**src/rtl/wb_lsu_master_if.sv**
```systemverilog
// CPU load/store request/response channel plus Wishbone pipelined master bus, bundled as one port.
// Signal names keep the i_/o_ prefixes as seen from the master, so each modport mirrors the other.
interface wb_lsu_master_if #(
    parameter int ADDR_WIDTH = 32
);
    logic                  i_req_valid;
    logic                  o_req_ready;
    logic                  i_req_we;
    logic [ADDR_WIDTH-1:0] i_req_addr;
    logic [31:0]           i_req_wdata;
    logic [1:0]            i_req_size;
    logic                  i_req_unsigned;
    logic                  o_rsp_valid;
    logic [31:0]           o_rsp_rdata;
    logic                  o_rsp_err;
    logic                  o_wb_cyc;
    logic                  o_wb_stb;
    logic                  o_wb_we;
    logic [ADDR_WIDTH-1:0] o_wb_addr;
    logic [31:0]           o_wb_data;
    logic [3:0]            o_wb_sel;
    logic                  i_wb_ack;
    logic                  i_wb_stall;
    logic [31:0]           i_wb_data;

    modport master (
        input  i_req_valid, i_req_we, i_req_addr, i_req_wdata, i_req_size, i_req_unsigned,
        output o_req_ready, o_rsp_valid, o_rsp_rdata, o_rsp_err,
        output o_wb_cyc, o_wb_stb, o_wb_we, o_wb_addr, o_wb_data, o_wb_sel,
        input  i_wb_ack, i_wb_stall, i_wb_data
    );

    modport slave (
        output i_req_valid, i_req_we, i_req_addr, i_req_wdata, i_req_size, i_req_unsigned,
        input  o_req_ready, o_rsp_valid, o_rsp_rdata, o_rsp_err,
        input  o_wb_cyc, o_wb_stb, o_wb_we, o_wb_addr, o_wb_data, o_wb_sel,
        output i_wb_ack, i_wb_stall, i_wb_data
    );
endinterface

```
**src/rtl/wb_lsu_master.sv**
```systemverilog
// Single-outstanding load/store to Wishbone pipelined master with lane steering and load extension.
// Latency: 3 cycles accept-to-response with a 1-cycle-ack slave, +1 per stall cycle; errors respond 1 cycle after accept.
// Backpressure: o_req_ready only in IDLE; i_wb_stall holds stb; missing ack aborts after TIMEOUT_CYCLES.
module wb_lsu_master #(
    parameter int ADDR_WIDTH     = 32,
    parameter int TIMEOUT_CYCLES = 16
) (
    input  logic            i_clk,
    input  logic            i_reset,
    wb_lsu_master_if.master bus
);
    localparam int CNT_W = $clog2(TIMEOUT_CYCLES + 1);

    typedef enum logic [1:0] {S_IDLE, S_REQ, S_WAIT, S_RESP} state_t;

    state_t                state_q, state_d;
    logic                  we_q, we_d;
    logic [ADDR_WIDTH-1:0] addr_q, addr_d;
    logic [3:0]            sel_q, sel_d;
    logic [31:0]           wdat_q, wdat_d;
    logic [1:0]            size_q, size_d;
    logic [1:0]            lane_q, lane_d;
    logic                  uns_q, uns_d;
    logic [CNT_W-1:0]      cnt_q, cnt_d;
    logic                  cyc_q, cyc_d;
    logic                  stb_q, stb_d;
    logic                  rsp_vld_q, rsp_vld_d;
    logic [31:0]           rsp_rdata_q, rsp_rdata_d;
    logic                  rsp_err_q, rsp_err_d;

    logic                  bad_req;
    logic [3:0]            req_sel;
    logic [31:0]           req_wdat;
    logic [7:0]            ld_byte;
    logic [15:0]           ld_half;
    logic [31:0]           ld_ext;

    // Request decode: lane enables, replicated store data and alignment check.
    always_comb begin
        bad_req  = 1'b0;
        req_sel  = 4'b1111;
        req_wdat = bus.i_req_wdata;
        case (bus.i_req_size)
            2'b00: begin
                req_sel  = 4'b0001 << bus.i_req_addr[1:0];
                req_wdat = {4{bus.i_req_wdata[7:0]}};
            end
            2'b01: begin
                req_sel  = bus.i_req_addr[1] ? 4'b1100 : 4'b0011;
                req_wdat = {2{bus.i_req_wdata[15:0]}};
                bad_req  = bus.i_req_addr[0];
            end
            2'b10: begin
                bad_req  = (bus.i_req_addr[1:0] != 2'b00);
            end
            default: begin
                bad_req  = 1'b1;
            end
        endcase
        if (!bus.i_req_we) begin
            req_wdat = 32'h0;
        end
    end

    // Load extraction uses the lane captured with the request, not the live bus address.
    always_comb begin
        ld_byte = bus.i_wb_data[{lane_q, 3'b000} +: 8];
        ld_half = lane_q[1] ? bus.i_wb_data[31:16] : bus.i_wb_data[15:0];
        case (size_q)
            2'b00:   ld_ext = uns_q ? {24'h0, ld_byte} : {{24{ld_byte[7]}}, ld_byte};
            2'b01:   ld_ext = uns_q ? {16'h0, ld_half} : {{16{ld_half[15]}}, ld_half};
            default: ld_ext = bus.i_wb_data;
        endcase
    end

    always_comb begin
        state_d     = state_q;
        we_d        = we_q;
        addr_d      = addr_q;
        sel_d       = sel_q;
        wdat_d      = wdat_q;
        size_d      = size_q;
        lane_d      = lane_q;
        uns_d       = uns_q;
        cnt_d       = cnt_q;
        rsp_rdata_d = rsp_rdata_q;
        rsp_err_d   = rsp_err_q;
        case (state_q)
            S_IDLE: begin
                if (bus.i_req_valid) begin
                    we_d   = bus.i_req_we;
                    addr_d = {bus.i_req_addr[ADDR_WIDTH-1:2], 2'b00};
                    sel_d  = req_sel;
                    wdat_d = req_wdat;
                    size_d = bus.i_req_size;
                    lane_d = bus.i_req_addr[1:0];
                    uns_d  = bus.i_req_unsigned;
                    cnt_d  = '0;
                    if (bad_req) begin
                        state_d     = S_RESP;
                        rsp_rdata_d = 32'h0;
                        rsp_err_d   = 1'b1;
                    end else begin
                        state_d     = S_REQ;
                    end
                end
            end
            S_REQ, S_WAIT: begin
                cnt_d = cnt_q + CNT_W'(1);
                // An ack on the final counted cycle still completes the access normally.
                if (bus.i_wb_ack) begin
                    state_d     = S_RESP;
                    rsp_rdata_d = we_q ? 32'h0 : ld_ext;
                    rsp_err_d   = 1'b0;
                end else if (cnt_q == CNT_W'(TIMEOUT_CYCLES - 1)) begin
                    state_d     = S_RESP;
                    rsp_rdata_d = 32'h0;
                    rsp_err_d   = 1'b1;
                end else if (state_q == S_REQ && !bus.i_wb_stall) begin
                    state_d     = S_WAIT;
                end
            end
            default: begin
                state_d = S_IDLE;
            end
        endcase
        cyc_d     = (state_d == S_REQ) || (state_d == S_WAIT);
        stb_d     = (state_d == S_REQ);
        rsp_vld_d = (state_d == S_RESP);
    end

    always_ff @(posedge i_clk or posedge i_reset) begin
        if (i_reset) begin
            state_q     <= S_IDLE;
            we_q        <= 1'b0;
            addr_q      <= '0;
            sel_q       <= 4'h0;
            wdat_q      <= 32'h0;
            size_q      <= 2'b00;
            lane_q      <= 2'b00;
            uns_q       <= 1'b0;
            cnt_q       <= '0;
            cyc_q       <= 1'b0;
            stb_q       <= 1'b0;
            rsp_vld_q   <= 1'b0;
            rsp_rdata_q <= 32'h0;
            rsp_err_q   <= 1'b0;
        end else begin
            state_q     <= state_d;
            we_q        <= we_d;
            addr_q      <= addr_d;
            sel_q       <= sel_d;
            wdat_q      <= wdat_d;
            size_q      <= size_d;
            lane_q      <= lane_d;
            uns_q       <= uns_d;
            cnt_q       <= cnt_d;
            cyc_q       <= cyc_d;
            stb_q       <= stb_d;
            rsp_vld_q   <= rsp_vld_d;
            rsp_rdata_q <= rsp_rdata_d;
            rsp_err_q   <= rsp_err_d;
        end
    end

    assign bus.o_req_ready = (state_q == S_IDLE) && !i_reset;
    assign bus.o_rsp_valid = rsp_vld_q;
    assign bus.o_rsp_rdata = rsp_rdata_q;
    assign bus.o_rsp_err   = rsp_err_q;
    assign bus.o_wb_cyc    = cyc_q;
    assign bus.o_wb_stb    = stb_q;
    assign bus.o_wb_we     = we_q;
    assign bus.o_wb_addr   = addr_q;
    assign bus.o_wb_sel    = sel_q;
    assign bus.o_wb_data   = wdat_q;
endmodule

```
**src/flat_wrapper.sv**
```systemverilog
// flat-port wrapper written by rule: the top's interface ports become plain ports
module wb_lsu_master_flat 
#(
    parameter int ADDR_WIDTH     = 32,
    parameter int TIMEOUT_CYCLES = 16
)
  (i_clk, i_reset, bus_i_req_valid, bus_i_req_we, bus_i_req_addr, bus_i_req_wdata, bus_i_req_size, bus_i_req_unsigned, bus_o_req_ready, bus_o_rsp_valid, bus_o_rsp_rdata, bus_o_rsp_err, bus_o_wb_cyc, bus_o_wb_stb, bus_o_wb_we, bus_o_wb_addr, bus_o_wb_data, bus_o_wb_sel, bus_i_wb_ack, bus_i_wb_stall, bus_i_wb_data);
  wb_lsu_master_if #(.ADDR_WIDTH(ADDR_WIDTH)) bus_i ();
  input  logic i_clk;
  input  logic i_reset;
  input wire logic [$bits(bus_i.i_req_valid)-1:0] bus_i_req_valid;
  input wire logic [$bits(bus_i.i_req_we)-1:0] bus_i_req_we;
  input wire logic [$bits(bus_i.i_req_addr)-1:0] bus_i_req_addr;
  input wire logic [$bits(bus_i.i_req_wdata)-1:0] bus_i_req_wdata;
  input wire logic [$bits(bus_i.i_req_size)-1:0] bus_i_req_size;
  input wire logic [$bits(bus_i.i_req_unsigned)-1:0] bus_i_req_unsigned;
  output wire logic [$bits(bus_i.o_req_ready)-1:0] bus_o_req_ready;
  output wire logic [$bits(bus_i.o_rsp_valid)-1:0] bus_o_rsp_valid;
  output wire logic [$bits(bus_i.o_rsp_rdata)-1:0] bus_o_rsp_rdata;
  output wire logic [$bits(bus_i.o_rsp_err)-1:0] bus_o_rsp_err;
  output wire logic [$bits(bus_i.o_wb_cyc)-1:0] bus_o_wb_cyc;
  output wire logic [$bits(bus_i.o_wb_stb)-1:0] bus_o_wb_stb;
  output wire logic [$bits(bus_i.o_wb_we)-1:0] bus_o_wb_we;
  output wire logic [$bits(bus_i.o_wb_addr)-1:0] bus_o_wb_addr;
  output wire logic [$bits(bus_i.o_wb_data)-1:0] bus_o_wb_data;
  output wire logic [$bits(bus_i.o_wb_sel)-1:0] bus_o_wb_sel;
  input wire logic [$bits(bus_i.i_wb_ack)-1:0] bus_i_wb_ack;
  input wire logic [$bits(bus_i.i_wb_stall)-1:0] bus_i_wb_stall;
  input wire logic [$bits(bus_i.i_wb_data)-1:0] bus_i_wb_data;
  assign bus_i.i_req_valid = bus_i_req_valid;
  assign bus_i.i_req_we = bus_i_req_we;
  assign bus_i.i_req_addr = bus_i_req_addr;
  assign bus_i.i_req_wdata = bus_i_req_wdata;
  assign bus_i.i_req_size = bus_i_req_size;
  assign bus_i.i_req_unsigned = bus_i_req_unsigned;
  assign bus_o_req_ready = bus_i.o_req_ready;
  assign bus_o_rsp_valid = bus_i.o_rsp_valid;
  assign bus_o_rsp_rdata = bus_i.o_rsp_rdata;
  assign bus_o_rsp_err = bus_i.o_rsp_err;
  assign bus_o_wb_cyc = bus_i.o_wb_cyc;
  assign bus_o_wb_stb = bus_i.o_wb_stb;
  assign bus_o_wb_we = bus_i.o_wb_we;
  assign bus_o_wb_addr = bus_i.o_wb_addr;
  assign bus_o_wb_data = bus_i.o_wb_data;
  assign bus_o_wb_sel = bus_i.o_wb_sel;
  assign bus_i.i_wb_ack = bus_i_wb_ack;
  assign bus_i.i_wb_stall = bus_i_wb_stall;
  assign bus_i.i_wb_data = bus_i_wb_data;
  wb_lsu_master #(.ADDR_WIDTH(ADDR_WIDTH), .TIMEOUT_CYCLES(TIMEOUT_CYCLES)) u_core (.i_clk(i_clk), .i_reset(i_reset), .bus(bus_i));
endmodule
```
**config.mk**
```make
export PLATFORM = ihp-sg13g2
export DESIGN_NAME = wb_lsu_master_flat
export DESIGN_NICKNAME = d
export VERILOG_FILES = /design/src/rtl/wb_lsu_master_if.sv /design/src/rtl/wb_lsu_master.sv /design/src/flat_wrapper.sv
export SDC_FILE = /design/constraint.sdc
export NUM_CORES = 1
export LEC_CHECK = 0
export ABC_AREA = 1
export BUFFER_PORTS_ARGS = -buffer_cell sg13g2_buf_4
export CORE_MARGIN = 22
export CORE_UTILIZATION = 52
export DETAILED_ROUTE_END_ITERATION = 8
export GPL_TIMING_DRIVEN = 0
export PLACE_DENSITY = 0.83
export SLEW_MARGIN = 20
export SYNTH_ARGS = -nofsm -noshare
export SYNTH_HDL_FRONTEND = slang
export SYNTH_SLANG_ARGS = --single-unit
```
**constraint.sdc**
```tcl
create_clock -name i_clk -period 3.6 [get_ports i_clk]
set_input_delay 0.54 -clock i_clk [delete_from_list [all_inputs] [get_ports i_clk]]
set_output_delay 0.54 -clock i_clk [all_outputs]
set_load 0.005 [all_outputs]
```
**ihp-sg13g2_excerpts/config.mk**
```make
# Excerpt of ihp-sg13g2/config.mk
# The design's config.mk overrides what is set with ?=.
export DONT_USE_CELLS += \
sg13g2_lgcp_1 \
sg13g2_sighold \
sg13g2_slgcp_1 \
sg13g2_dfrbp_2
export IO_PLACER_V ?= Metal2
export IO_PLACER_H ?= Metal3
export MIN_ROUTING_LAYER    ?= Metal2
export MAX_ROUTING_LAYER    ?= Metal5
```
**ihp-sg13g2_excerpts/tech.lef**
```lef
# Excerpt of ihp-sg13g2/lef/sg13g2_tech.lef
LAYER Metal2
  TYPE ROUTING ;
  DIRECTION VERTICAL ;
  PITCH 0.48 ;
  WIDTH 0.20 ;
END Metal2
LAYER Metal3
  TYPE ROUTING ;
  DIRECTION HORIZONTAL ;
  PITCH 0.42 ;
  WIDTH 0.20 ;
END Metal3
LAYER Metal4
  TYPE ROUTING ;
  DIRECTION VERTICAL ;
  PITCH 0.48 ;
  WIDTH 0.20 ;
END Metal4
LAYER Metal5
  TYPE ROUTING ;
  DIRECTION HORIZONTAL ;
  PITCH 0.42 ;
  WIDTH 0.20 ;
END Metal5
# Excerpt of ihp-sg13g2/lef/sg13g2_stdcell.lef
SITE CoreSite
  CLASS CORE ;
  SIZE 0.48 BY 3.78 ;
END CoreSite
```
**ihp-sg13g2_excerpts/setRC.tcl**
```tcl
# Excerpt of ihp-sg13g2/setRC.tcl
# Resistance in kohm and capacitance in pF, per um of wire. Final timing uses extracted values instead.
set_layer_rc -layer Metal2 -resistance 2.53519E-03 -capacitance 1.69121E-04
set_layer_rc -layer Metal3 -resistance 1.54329E-03 -capacitance 1.82832E-04
set_layer_rc -layer Metal4 -resistance 6.31424E-04 -capacitance 1.66454E-04
set_layer_rc -layer Metal5 -resistance 6.84051E-04 -capacitance 8.57431E-05
set_wire_rc -signal -resistance 2.07259E-03 -capacitance 1.73072E-04
set_wire_rc -clock -resistance 2.48603E-03 -capacitance 1.44812E-04
```
**ihp-sg13g2_excerpts/cells.lib**
```liberty
/* An excerpt, not the whole library; the values are those that the flow read. It holds, for a
   selection of cell families, the type with the most total area after synthesis (run 1). Some cells
   of the worst setup path after layout (run 1) are included. Some of that path's arcs have their
   delay table, with only the index points near the path's slews and loads. Everything else is left
   out. */
/* ihp-sg13g2/lib/sg13g2_stdcell_typ_1p20V_25C.lib */
library (sg13g2_stdcell_typ_1p20V_25C) {
  delay_model : table_lookup;
  capacitive_load_unit (1,pf);
  leakage_power_unit : "1pW";
  time_unit : "1ns";
  voltage_unit : "1V";
  input_threshold_pct_fall : 50;
  input_threshold_pct_rise : 50;
  nom_temperature : 25;
  nom_voltage : 1.2;
  output_threshold_pct_fall : 50;
  output_threshold_pct_rise : 50;
  slew_lower_threshold_pct_fall : 20;
  slew_lower_threshold_pct_rise : 20;
  slew_upper_threshold_pct_fall : 80;
  slew_upper_threshold_pct_rise : 80;
  operating_conditions (sg13g2_stdcell_typ_1p20V_25C) {
    process : 1;
    temperature : 25;
    voltage : 1.2;
  }
  lu_table_template (TIMING_DELAY_7x7ds1) {
    variable_1 : input_net_transition;
    variable_2 : total_output_net_capacitance;
  }
  cell (sg13g2_buf_1) {
    area : 7.2576;
    pin (X) {
      direction : "output";
      function : "A";
      timing () {
        related_pin : "A";
        timing_sense : positive_unate;
        timing_type : combinational;
        cell_fall (TIMING_DELAY_7x7ds1) {
          index_1 ("0.0186, 0.0966");
          index_2 ("0.039, 0.0648, 0.108");
          values ( \
            "0.142774, 0.200168, 0.296146", \
            "0.177085, 0.234525, 0.330515" \
          );
        }
      }
    }
    pin (A) {
      direction : "input";
      capacitance : 0.00226339;
    }
  }
  cell (sg13g2_buf_4) {
    area : 14.5152;
    pin (X) {
      direction : "output";
      function : "A";
      timing () {
        related_pin : "A";
        timing_sense : positive_unate;
        timing_type : combinational;
        cell_fall (TIMING_DELAY_7x7ds1) {
          index_1 ("0.0186, 0.0966");
          index_2 ("0.001, 0.0936");
          values ( \
            "0.0624446, 0.126646", \
            "0.0998451, 0.165055" \
          );
        }
      }
    }
    pin (A) {
      direction : "input";
      capacitance : 0.00370215;
    }
  }
  cell (sg13g2_buf_8) {
    area : 23.5872;
    pin (X) {
      direction : "output";
      function : "A";
      timing () {
        related_pin : "A";
        timing_sense : positive_unate;
        timing_type : combinational;
        cell_fall (TIMING_DELAY_7x7ds1) {
          index_1 ("0.0186, 0.0966");
          index_2 ("0.001, 0.1872");
          values ( \
            "0.0630408, 0.128584", \
            "0.100198, 0.166951" \
          );
        }
      }
    }
    pin (A) {
      direction : "input";
      capacitance : 0.00856578;
    }
  }
  cell (sg13g2_dfrbpq_1) {
    area : 48.9888;
    cell_leakage_power : 510.516;
    pin (Q) {
      direction : "output";
      function : "IQ";
    }
    pin (CLK) {
      direction : "input";
      capacitance : 0.00276968;
    }
    pin (D) {
      direction : "input";
      capacitance : 0.00141962;
    }
    pin (RESET_B) {
      direction : "input";
      capacitance : 0.00508666;
    }
    ff (IQ,IQN) {
      clear : "RESET_B'";
      clocked_on : "CLK";
      next_state : "D";
    }
  }
  cell (sg13g2_inv_1) {
    area : 5.4432;
    pin (Y) {
      direction : "output";
      function : "!(A)";
      timing () {
        related_pin : "A";
        timing_sense : negative_unate;
        timing_type : combinational;
        cell_rise (TIMING_DELAY_7x7ds1) {
          index_1 ("0.0186, 0.0966, 0.174");
          index_2 ("0.001, 0.0234");
          values ( \
            "0.0205647, 0.0848969", \
            "0.0398334, 0.127379", \
            "0.0494593, 0.16103" \
          );
        }
      }
    }
    pin (A) {
      direction : "input";
      capacitance : 0.00286745;
    }
  }
  cell (sg13g2_mux2_1) {
    area : 18.144;
    cell_leakage_power : 246.339;
    pin (X) {
      direction : "output";
      function : "(!S*A0)+(S*A1)";
    }
    pin (A0) {
      direction : "input";
      capacitance : 0.00278055;
    }
    pin (A1) {
      direction : "input";
      capacitance : 0.00288461;
    }
    pin (S) {
      direction : "input";
      capacitance : 0.00505031;
    }
  }
  cell (sg13g2_nand2_1) {
    area : 7.2576;
    cell_leakage_power : 81.2456;
    pin (Y) {
      direction : "output";
      function : "!(A*B)";
    }
    pin (A) {
      direction : "input";
      capacitance : 0.00288593;
    }
    pin (B) {
      direction : "input";
      capacitance : 0.00297812;
    }
  }
  cell (sg13g2_nand2_2) {
    area : 10.8864;
    pin (Y) {
      direction : "output";
      function : "!(A*B)";
      timing () {
        related_pin : "B";
        timing_sense : negative_unate;
        timing_type : combinational;
        cell_fall (TIMING_DELAY_7x7ds1) {
          index_1 ("0.0186, 0.0966");
          index_2 ("0.001, 0.0468");
          values ( \
            "0.0335398, 0.133185", \
            "0.0573555, 0.170153" \
          );
        }
      }
    }
    pin (A) {
      direction : "input";
      capacitance : 0.00559162;
    }
    pin (B) {
      direction : "input";
      capacitance : 0.00571313;
    }
  }
  cell (sg13g2_nor2_1) {
    area : 7.2576;
    pin (Y) {
      direction : "output";
      function : "!(A+B)";
      timing () {
        related_pin : "B";
        timing_sense : negative_unate;
        timing_type : combinational;
        cell_fall (TIMING_DELAY_7x7ds1) {
          index_1 ("0.0966, 0.174, 0.3294");
          index_2 ("0.001, 0.0234, 0.039");
          values ( \
            "0.0431965, 0.119781, 0.157191", \
            "0.0545436, 0.154157, 0.198188", \
            "0.0688692, 0.205559, 0.262306" \
          );
        }
      }
    }
    pin (A) {
      direction : "input";
      capacitance : 0.00304068;
    }
    pin (B) {
      direction : "input";
      capacitance : 0.00291906;
    }
  }
  cell (sg13g2_o21ai_1) {
    area : 9.072;
    cell_leakage_power : 126.64;
    pin (Y) {
      direction : "output";
      function : "!((A1+A2)*B1)";
    }
    pin (A1) {
      direction : "input";
      capacitance : 0.00337155;
    }
    pin (A2) {
      direction : "input";
      capacitance : 0.0033406;
    }
    pin (B1) {
      direction : "input";
      capacitance : 0.00320963;
    }
  }
}
```
; The excerpt's cells in the synthesized netlist (run 1)
[synth_cells_by_type]
columns = cell, count, total_area_um2
row1 = dfrbpq_1, 115, 5633.7
row2 = nand2_1, 178, 1291.9
row3 = o21ai_1, 80, 725.8
row4 = mux2_1, 37, 671.3
row5 = inv_1, 69, 375.6
row6 = nand2_2, 25, 272.2
row7 = buf_8, 9, 212.3
row8 = nor2_1, 18, 130.6
row9 = buf_1, 17, 123.4
row10 = buf_4, 2, 29.0
row11 = other types (17), 89, 861.5
row12 = total, 639, 10327.2

; Slew, load and delay along the final worst setup path (run 1)
; Extracted parasitics: loads include the wires, and delays are computed at the effective capacitance, not at the whole load.
[layout_launch]
kind = input to register
input_arrival_ns = 0.5400
[layout_path_arcs]
columns = cell, arc, edges, wire_delay_in_ns, input_slew_ns, fanout, output_load_pF, cell_delay_ns, out_arrival_ns
row1 = buf_4, A to X, fall to fall, 0.0001, 0.0002, 2, 0.0105, 0.0602, 0.6002
row2 = buf_1, A to X, fall to fall, 0.0001, 0.0223, 8, 0.0455, 0.1587, 0.7590
row3 = nor2_2, B to Y, fall to rise, 0.0007, 0.1454, 8, 0.0377, 0.1957, 0.9554
row4 = nor2_1, B to Y, rise to fall, 0.0004, 0.1800, 1, 0.0078, 0.0859, 1.0418
row5 = nor2_1, A to Y, fall to rise, 0.0001, 0.0591, 1, 0.0132, 0.1277, 1.1696
row6 = nor2_1, B to Y, rise to fall, 0.0003, 0.1274, 2, 0.0070, 0.0708, 1.2407
row7 = inv_1, A to Y, fall to rise, 0.0001, 0.0620, 1, 0.0064, 0.0500, 1.2908
row8 = nand2_2, B to Y, rise to fall, 0.0001, 0.0409, 1, 0.0099, 0.0604, 1.3512
row9 = buf_8, A to X, fall to fall, 0.0001, 0.0525, 2, 0.0136, 0.0836, 1.4350
row10 = buf_1, A to X, fall to fall, 0.0002, 0.0218, 8, 0.0703, 0.2126, 1.6478
row11 = inv_8, A to Y, fall to rise, 0.0015, 0.2210, 8, 0.0508, 0.0749, 1.7243
row12 = buf_8, A to X, rise to rise, 0.0005, 0.0629, 3, 0.0109, 0.0812, 1.8060
row13 = buf_1, A to X, rise to rise, 0.0001, 0.0211, 8, 0.0383, 0.1578, 1.9639
row14 = nand2_1, A to Y, rise to fall, 0.0002, 0.1610, 1, 0.0068, 0.0974, 2.0615
row15 = nand2_2, B to Y, fall to rise, 0.0000, 0.0718, 1, 0.0038, 0.0459, 2.1074
[layout_path_end]
t_arrival_ns = 2.1074
required_ns = 3.8468
slack_ns = 1.7394

==> impl_metrics.json, run 1 <==
{
  "status": "complete, but fails checks",
  "violations": "max-fanout violations",
  "cp_slowest_stage_delay_ns": 0.21,
  "hold_class": "reg -> reg",
  "drt_first_pass_iters": 5,
  "gp_congestion": 0.618,
  "tns_ns": 0,
  "clockBufferDepth": 3,
  "grt_pass1_vias": 5627,
  "p_comb_share_pct": 28.0,
  "synth-seq-cells": 115,
  "fillers": 767,
  "pwr_density_cell_nw_per_um2": 417,
  "slowest_stage": "buf_1",
  "critPathArrivalTime_ns": 2.11,
  "p_int_mw": 4.84,
  "crit_family": "buffers and inverters",
  "reg2reg_to": "u_core.bus.o_rsp_err",
  "power_frac_clock_pct": 28.9,
  "dieArea_um2": 34200,
  "fin_nets": 1054,
  "rows": 37,
  "drtAntennaViolNets": 0,
  "hold_end": "u_core.cnt_q[3]",
  "synth_area_per_cell_um2": 16.2,
  "hold_ws_ns": 0.289,
  "clkTransAtPathRegs_ns": 0.02,
  "cts_setup_buffers": 0,
  "worst-path-max-fanout": 8,
  "r2r_setup_slack_ns": 1.90,
  "drt_iter0_markers": 260,
  "die_h_um": 185,
  "coreArea_um2": 19700,
  "cp.required_ns": 3.85,
  "critPathKind": "in -> reg",
  "switching_power_mw": 1.53,
  "die_w_um": 185,
  "period_needed_ns": 1.86,
  "max_slew.worst_pin.slew_ns": 0.366,
  "reg2reg_from": "u_core.state_q[1]",
  "maxSlewHeadroom_pct": 85.4,
  "finalSetupViolations": 0,
  "io_pins": 211,
  "timing_hold_violations_final": 0,
  "yosysSeqAreaShare_pct": 54.6,
  "yosysTopAreaCellShare_pct": 54.6,
  "worst-path-stages": 15,
  "worstSetupEndpointType": "flip-flop",
  "dpl_cell_area_um2": 13700,
  "period_share_pct": 51.7,
  "cts_made_buffers": 49,
  "yosysWarnings": 1,
  "synth_area_leaders": "dfrbpq_1, nand2_1, o21ai_1",
  "start_util_pct": 52.5,
  "drv_cap": 0,
  "tap-cell-count": 0,
  "drv_fanout": 1,
  "rsz0062_at_grt": "no",
  "grt_max_degree": 17,
  "cp.buffers_inverters": 8,
  "hp-start": "u_core.cnt_q[3]",
  "skew_ns": 0.0127,
  "ctsHoldBuffers": 0,
  "portBuffers": 207,
  "syn_area_um2": 10300,
  "start_kind": "input port",
  "max_freq_mhz": 537,
  "cts-resized-gates": 0,
  "syn_inst": 639,
  "synth_cell_types": 27,
  "totalWireLength_um": 27300,
  "track_usage_pct": 10.8,
  "diodes": 0,
  "vias_per_cell": 5.62,
  "cts-root-buf": "buf_8",
  "seq_power_share_pct": 43.1,
  "fin_area_um2": 15300,
  "grt_first_pass_wirelength_um": 41100,
  "antenna_found_initial": 0,
  "grt_overflow": 0,
  "drive_gt1_share_pct": 32.5,
  "cp_cell_sequence": "buf_4, buf_1, nor2_2, nor2_1, nor2_1, nor2_1, inv_1, nand2_2, buf_8, buf_1, inv_8, buf_8, buf_1, nand2_1, nand2_2",
  "swShare_pct": 24.1,
  "final_max_slew_viol_count": 0,
  "cts_sinks": 115,
  "worst_r2r_path_depth": 13,
  "insertion_delay_ns": 0.36,
  "yosysTopAreaCell": "dfrbpq_1",
  "vias": 5392,
  "wl_per_cell_um": 28.4,
  "dp_hpwl_um": 22100,
  "area_growth_pct": 48.0,
  "total_leakage_power_nw": 438,
  "cts_tree": "done",
  "ir_worst_vdd_uv": 14100,
  "worstHoldPathCells": 2,
  "htreeDepth": 5,
  "drcViolationCount": 0
}
[worst max-delay path by stage]
stage,end,startpoint,slack [ns]
after detailed placement,u_core.bus.o_rsp_rdata[16],bus_i_req_size[1],1.44
after global placement,u_core.bus.o_wb_data[19],i_reset,0.18
final,u_core.bus.o_rsp_rdata[16],bus_i_req_size[1],1.74
after global routing,u_core.bus.o_rsp_rdata[16],bus_i_req_size[1],1.62
after floorplan,u_core.bus.o_rsp_err,i_reset,0.88
after CTS,u_core.bus.o_rsp_rdata[16],bus_i_req_size[1],1.74
[cell type report]
type | count | area [um^2] | share of cell area (%)
plain buffers | 35 | 428 | 2.80
clock buffers | 49 | 1500 | 9.84
clock inverters | 13 | 70.8 | 0.463
inverters | 73 | 415 | 2.72
multi-input cells | 415 | 3840 | 25.1
flip-flops and latches | 115 | 5630 | 36.9
tie cells | 2 | 14.5 | 0.0950
repair buffers | 258 | 3370 | 22.1
[per-stage QoR]
step / setup slack, ns / util (%) / cells / power [mW]
finish: 1.74 / 77.7 / 960 / 6.37
global route: 1.62 / 77.7 / 960 / 6.66
CTS: 1.74 / 77.7 / 960 / 6.40
detailed placement: 1.44 / 69.7 / 898 / 4.53
global placement: 0.179 / 67.8 / 847 / 4.43
floorplan: 0.880 / - / 640 / 3.53
[per-layer routing]
metal | wire length (um) | global-route usage (%) | up-vias
Metal2 | 13700 | 26.6 | 2459
Metal5 | 0 | 0 | -
Metal4 | 1040 | 0.133 | 0
Metal3 | 12500 | 17.6 | 159
Metal1 | - | - | 2774
[worst reg2reg max path, delay by kind of cell, from the launching register on]
family,cells,stage delay [ns]
buffers and inverters,8,0.94
DFF,1,0.21
AOI/OAI and AO/OA,1,0.11
and+or+nand+nor,4,0.31
[placed cells by master, fill, tap and decap left out, types with 18 or more instances in the layout]
master	netlist	final
buf_4	2	209
nand2_1	178	178
dfrbpq_1	115	115
inv_1	69	82
o21ai_1	80	80
buf_1	17	68
buf_8	9	42
mux2_1	37	37
nand2_2	25	25
nand3_1	25	25
a21oi_1	22	22
nor2_1	18	18
[power groups by stage]
stage / Clock (mW) / Sequential (mW) / Combinational, mW
6_report: 1.84 / 2.74 / 1.78
3_5_place_dp: 0 / 2.75 / 1.79
3_3_place_gp: 0 / 2.74 / 1.69
2_1_floorplan: 0 / 2.71 / 0.826
5_1_grt: 1.92 / 2.79 / 1.95
4_1_cts: 1.85 / 2.75 / 1.80
[flip-flops by register name, summed over array words and instances (netlist names)]
| register | flops |
|---|---|
| u_core.bus.o_rsp_rdata | 32 |
| u_core.bus.o_wb_data | 32 |
| u_core.bus.o_wb_addr | 30 |
| u_core.cnt_q | 5 |
| u_core.bus.o_wb_sel | 4 |
| u_core.lane_q | 2 |
| u_core.size_q | 2 |
| u_core.state_q | 2 |
| u_core.bus.o_rsp_err | 1 |
| u_core.bus.o_rsp_valid | 1 |
| u_core.bus.o_wb_cyc | 1 |
| u_core.bus.o_wb_stb | 1 |
| u_core.bus.o_wb_we | 1 |
| u_core.uns_q | 1 |
[Yosys cell counts, drive strengths merged]
cell and number:
nor2 25, o21ai 80, dfrbpq 115, nor2b 2, nand2b 6, xor2 1
a21o 1, buf 35, a21oi 22, nand3b 1, nand3 25, a22oi 9
nor3 2, tielo 1, inv 73, mux2 37, nand2 203, and2 1
[cells by family (layout without fill, tap and decap cells)]
group | Yosys count | in the layout | synth area share, %
AND/OR/NAND/NOR | 265 | 265 | 20.5
flip-flops | 115 | 115 | 54.6
AO/OA/AOI/OAI | 112 | 112 | 10.0
buffers and inverters | 108 | 428 | 8.17
multiplexers | 37 | 37 | 6.50
other | 1 | 2 | 0.0703
XOR/XNOR | 1 | 1 | 0.141
Power figures use the tool's default switching activity.
==> run 2, diff against run 1 <==
ABC_AREA = 0   (was 1)
CORE_UTILIZATION = 47   (was 52)
PLACE_DENSITY = 0.78   (was 0.83)
clock period = 1.65 ns   (was 3.6 ns; I/O delays follow)
==> impl_metrics.json, run 2 <==
{
  "drv_cap": 0,
  "drive_gt1_share_pct": 30.4,
  "htreeDepth": 5,
  "vias": 5943,
  "dp_hpwl_um": 24800,
  "skew_ns": 0.00645,
  "synth_area_per_cell_um2": 17.9,
  "worstSetupStartpoint": "u_core.size_q[1]",
  "status": "complete, but fails checks",
  "start_util_pct": 48.0,
  "worst-path-max-fanout": 8,
  "dieArea_um2": 37800,
  "clockBufferDepth": 3,
  "drv_fanout": 1,
  "gp_congestion": 0.622,
  "drt_iter0_markers": 357,
  "cp.required_ns": 1.87,
  "tns_ns": 0,
  "finalSetupViolations": 0,
  "track_usage_pct": 10.8,
  "max_slew.worst_pin.slew_ns": 0.314,
  "diodes": 0,
  "synth_most_common_cell": "dfrbpq_1",
  "cts-root-buf": "buf_8",
  "use_metal3_pct": 17.7,
  "ir_worst_vdd_uv": 13200,
  "ys.flop_type": "dfrbpq_1",
  "worst_r2r_path_depth": 8,
  "final_max_slew_viol_count": 0,
  "insertion_delay_ns": 0.36,
  "area_growth_pct": 47.6,
  "antenna_found_initial": 0,
  "drt_first_pass_iters": 4,
  "worst_slack_ns": 0.136,
  "cts_sinks": 115,
  "pwr_density_cell_nw_per_um2": 910,
  "max_freq_mhz": 660,
  "synth_commonest_cells": "dfrbpq_1, o21ai_1, nand2_1",
  "period_needed_ns": 1.51,
  "synth_cell_types": 28,
  "io_pins": 211,
  "hold_ws_ns": 0.0575,
  "rows": 39,
  "syn_area_um2": 10600,
  "timing_hold_violations_final": 0,
  "reg2reg_to": "u_core.bus.o_rsp_rdata[19]",
  "coreArea_um2": 22100,
  "syn_inst": 593,
  "grt_overflow": 0,
  "violations": "max-fanout violations",
  "grt_pass1_vias": 6178,
  "yosysTopAreaCell": "dfrbpq_1",
  "drcViolationCount": 0,
  "grt_first_pass_wirelength_um": 46700,
  "synth-seq-cells": 115,
  "use_metal2_pct": 26.3,
  "grtUsagemetal4_pct": 0.315,
  "grt-busiest-layer": "Metal2",
  "period_share_pct": 91.8,
  "vias_per_cell": 6.40,
  "clkTransAtPathRegs_ns": 0.02,
  "critPathKind": "reg -> reg",
  "die_h_um": 194,
  "worstSetupEndpointType": "flip-flop",
  "hold_class": "in -> reg",
  "cts_tree": "done",
  "fin_nets": 1022,
  "r2r_setup_slack_ns": 0.14,
  "endpoint": "u_core.bus.o_rsp_rdata[19]",
  "critPathArrivalTime_ns": 1.74,
  "wl_per_cell_um": 33.6,
  "start_kind": "flip-flop",
  "rsz0062_at_grt": "no",
  "synth_area_leaders": "dfrbpq_1, mux2_1, o21ai_1",
  "yosysTopAreaCellShare_pct": 53.0,
  "grt_max_degree": 17,
  "drtAntennaViolNets": 0,
  "die_w_um": 194,
  "tap-cell-count": 0,
  "reg2reg_from": "u_core.size_q[1]",
  "layout_common_cells": "buf_4, dfrbpq_1, buf_1",
  "totalWireLength_um": 31200,
  "final_common_cell": "buf_4",
  "portBuffers": 207,
  "yosysSeqAreaShare_pct": 53.0,
  "cts_made_buffers": 49,
  "maxSlewHeadroom_pct": 87.5,
  "total_leakage_power_nw": 558,
  "pre_cts_ws_ns": -0.0396,
  "yosysWarnings": 1
}
## run 2: cell type report
| cell class | count | area (um^2) |
|---|---|---|
| buffer | 57 | 541 |
| clock buffer | 49 | 1500 |
| clock inverter | 13 | 70.8 |
| fill | 976 | 6440 |
| inverter | 11 | 61.7 |
| multi-input combinational | 409 | 4400 |
| sequential | 115 | 5630 |
| tie | 2 | 14.5 |
| timing repair buffer | 272 | 3480 |
## run 2: worst max-delay path: stages (launching register included)
cell,delay (ns)
dfrbpq_1,0.18
buf_2,0.09
buf_1,0.18
buf_1,0.15
buf_1,0.21
buf_1,0.18
buf_2,0.16
a22oi_1,0.11
o21ai_1,0.12
## run 2: metrics by stage
step / utilization [%] / total power, mW / instances / instance area, um^2
5_1_grt: 70.9 / 14.9 / 928 / 15700
3_3_place_gp: 61.6 / 9.83 / 801 / 13700
4_1_cts: 70.9 / 14.3 / 928 / 15700
6_report: 70.9 / 14.3 / 928 / 15700
3_5_place_dp: 63.7 / 10.2 / 865 / 14100
2_1_floorplan: - / 7.87 / 594 / 10600
## run 2: how the worst min path moves through the flow
stage,startpoint,end,depth (start not counted)
finish,bus_i_wb_ack,u_core.bus.o_rsp_err,2
global route,bus_i_wb_ack,u_core.bus.o_rsp_err,2
CTS,bus_i_wb_ack,u_core.bus.o_rsp_err,2
detailed placement,u_core.bus.o_wb_sel[0],u_core.bus.o_wb_sel[0],2
global placement,u_core.bus.o_wb_sel[3],u_core.bus.o_wb_sel[3],2
floorplan,u_core.bus.o_wb_data[0],u_core.bus.o_wb_data[0],2
## run 2: report_power, final
part	total (mW)	switching [mW]	internal [mW]
logic	4.39	2.03	2.36
clock network	4.04	1.15	2.89
registers	5.86	0.448	5.41
## run 2: logic make-up (layout without fill, tap and decap cells)
kind of cell / count (synthesis) / after routing / synth area share [%]
XOR/XNOR: 2 / 2 / 0.273
buffers and inverters: 68 / 402 / 5.65
AO/OA/AOI/OAI: 162 / 162 / 15.2
multiplexers: 53 / 53 / 9.04
AND/OR/NAND/NOR: 192 / 192 / 16.9
other: 1 / 2 / 0.0682
flip-flops: 115 / 115 / 53.0
## run 2: routing by layer
| layer | share of wire [%] | up-vias | wire [um] |
|---|---|---|---|
| Metal1 | - | 2843 | - |
| Metal2 | 48 | 2820 | 15100 |
| Metal3 | 46 | 274 | 14400 |
| Metal4 | 5.4 | 6 | 1670 |
| Metal5 | 0.080 | - | 25 |
## run 2: timing repair
action | 4_1_cts | 5_1_grt
setup buffers | 1 | 0
gates resized for setup | 0 | 3
setup endpoints to repair | 12 | 16
hold buffers | 0 | 0
==> run 3, diff against run 2 <==
SETUP_SLACK_MARGIN = 0.4   (was unset)
==> impl_metrics.json, run 3 (synthesized netlist as in run 2, its figures left out) <==
{
  "die_w_um": 194,
  "tap-cell-count": 0,
  "diodes": 0,
  "drv_fanout": 1,
  "fillers": 869,
  "fin_area_um2": 16300,
  "vias_per_cell": 6.33,
  "drv_cap": 0,
  "crit_family": "buffers and inverters",
  "gp_congestion": 0.626,
  "grt_max_degree": 17,
  "ff_latch_area_um2": 5640,
  "totalWireLength_um": 31700,
  "reg2reg_to": "u_core.bus.o_rsp_rdata[30]",
  "area_growth_pct": 53.5,
  "wl_per_cell_um": 33.2,
  "cp.buffers_inverters": 6,
  "finalSetupViolations": 0,
  "hp-start": "bus_i_wb_ack",
  "violations": "max-fanout violations",
  "drt_iter0_markers": 396,
  "layout_common_cells": "buf_4, dfrbpq_1, buf_1, o21ai_1, nand2_1",
  "cp_cell_sequence": "buf_8, nand4_1, buf_1, a221oi_1, buf_4, buf_16, buf_16, buf_16, nand3b_1, o21ai_1",
  "worst-path-max-fanout": 8,
  "coreArea_um2": 22100,
  "fin_nets": 1047,
  "start_kind": "flip-flop",
  "hold_class": "in -> reg",
  "htreeDepth": 5,
  "cts-root-buf": "buf_8",
  "dieArea_um2": 37800,
  "timing_hold_violations_final": 0,
  "cp.required_ns": 1.89,
  "ir_worst_vdd_uv": 9750,
  "status": "complete, but fails checks",
  "clkTransAtPathRegs_ns": 0.02,
  "max_freq_mhz": 787,
  "cts_tree": "done",
  "worstSetupEndpointType": "flip-flop",
  "total_leakage_power_nw": 545,
  "critPathArrivalTime_ns": 1.51,
  "maxSlewHeadroom_pct": 86.2,
  "cts_sinks": 115,
  "hold_ws_ns": 0.0648,
  "skew_ns": 0.00660,
  "rsz0062_at_grt": "yes",
  "hold_end": "u_core.bus.o_rsp_err",
  "cpMostUsedCell": "buf_16",
  "grt_first_pass_wirelength_um": 46100,
  "die_h_um": 194,
  "final_max_slew_viol_count": 0,
  "io_pins": 211,
  "r2r_setup_slack_ns": 0.38,
  "reg2reg_from": "u_core.cnt_q[0]",
  "cp_slowest_stage_delay_ns": 0.19,
  "drtAntennaViolNets": 0,
  "period_share_pct": 77.0,
  "drive_gt1_share_pct": 34.0,
  "grt_pass1_vias": 6254,
  "cts_made_buffers": 49,
  "track_usage_pct": 10.7,
  "period_needed_ns": 1.27,
  "worstHoldPathCells": 2,
  "rows": 39,
  "pwr_density_cell_nw_per_um2": 905,
  "max_slew.worst_pin.slew_ns": 0.346,
  "start_util_pct": 48.0,
  "worst_r2r_path_depth": 10,
  "portBuffers": 207,
  "final_common_cell": "buf_4",
  "grt_overflow": 0,
  "critPathKind": "reg -> reg",
  "insertion_delay_ns": 0.36,
  "ctsHoldBuffers": 0,
  "worst-path-stages": 10,
  "slowest_stage": "dfrbpq_2",
  "clockBufferDepth": 3,
  "antenna_found_initial": 0,
  "drt_first_pass_iters": 4,
  "vias": 6028,
  "dp_hpwl_um": 24600,
  "dpl_cell_area_um2": 14100,
  "drcViolationCount": 0,
  "multi_input_area_um2": 4420
}
==> run 3: cell count changes in the layout (fill, tap and decap cells not counted), sizes merged <==
cell  before  now
buf      378  403
==> run 3: layout make-up <==
| cell class | instances | share of cell area, % |
|---|---|---|
| Multi-Input combinational cell | 409 | 27.0 |
| Timing Repair Buffer | 297 | 24.3 |
| Inverter | 11 | 0.400 |
| Sequential cell | 115 | 34.5 |
| Clock inverter | 13 | 0.433 |
| Buffer | 57 | 3.98 |
| Tie cell | 2 | 0.0889 |
| Clock buffer | 49 | 9.21 |
==> run 3: worst max path at each step <==
stage | from | to | slack, ns
after detailed placement | u_core.cnt_q[0] | u_core.bus.o_rsp_rdata[3] | -0.06
after global placement | u_core.state_q[1] | u_core.bus.o_wb_data[15] | 0.37
after CTS | u_core.cnt_q[0] | u_core.cnt_q[4] | 0.40
after floorplan | u_core.cnt_q[0] | u_core.bus.o_rsp_rdata[25] | 0.59
final | u_core.cnt_q[0] | u_core.bus.o_rsp_rdata[30] | 0.38
after global routing | u_core.cnt_q[0] | u_core.bus.o_rsp_rdata[25] | 0.30
==> run 3: routing by layer <==
layer | wire length (um) | GRT usage [%] | share of wire [%]
Metal3 | 14300 | 17.3 | 45
Metal5 | 39 | 0 | 0.12
Metal4 | 1830 | 0.664 | 5.8
Metal2 | 15500 | 25.7 | 49
==> run 3: through the flow <==
step | power [mW] | instances | util, % | setup TNS (ns) | setup WS (ns)
2_1_floorplan | 7.87 | 594 | - | 0 | 0.585
3_3_place_gp | 9.82 | 801 | 61.7 | 0 | 0.366
3_5_place_dp | 10.2 | 866 | 63.8 | -0.487 | -0.0593
4_1_cts | 14.4 | 939 | 72.0 | 0 | 0.397
5_1_grt | 15.4 | 953 | 73.7 | 0 | 0.298
6_report | 14.8 | 953 | 73.7 | 0 | 0.380
==> run 3: what timing repair did <==
item,in CTS,in global routing
endpoints found under the hold margin,0,0
setup buffers,11,14
resized for setup,44,34
pin swaps,4,8
cloned,0,0
setup endpoints to repair,101,68
==> run 3: power breakdown <==
part,total [mW],internal (mW),switching [mW]
registers,5.87,5.42,0.451
clock network,4.01,2.89,1.12
logic,4.91,2.77,2.13
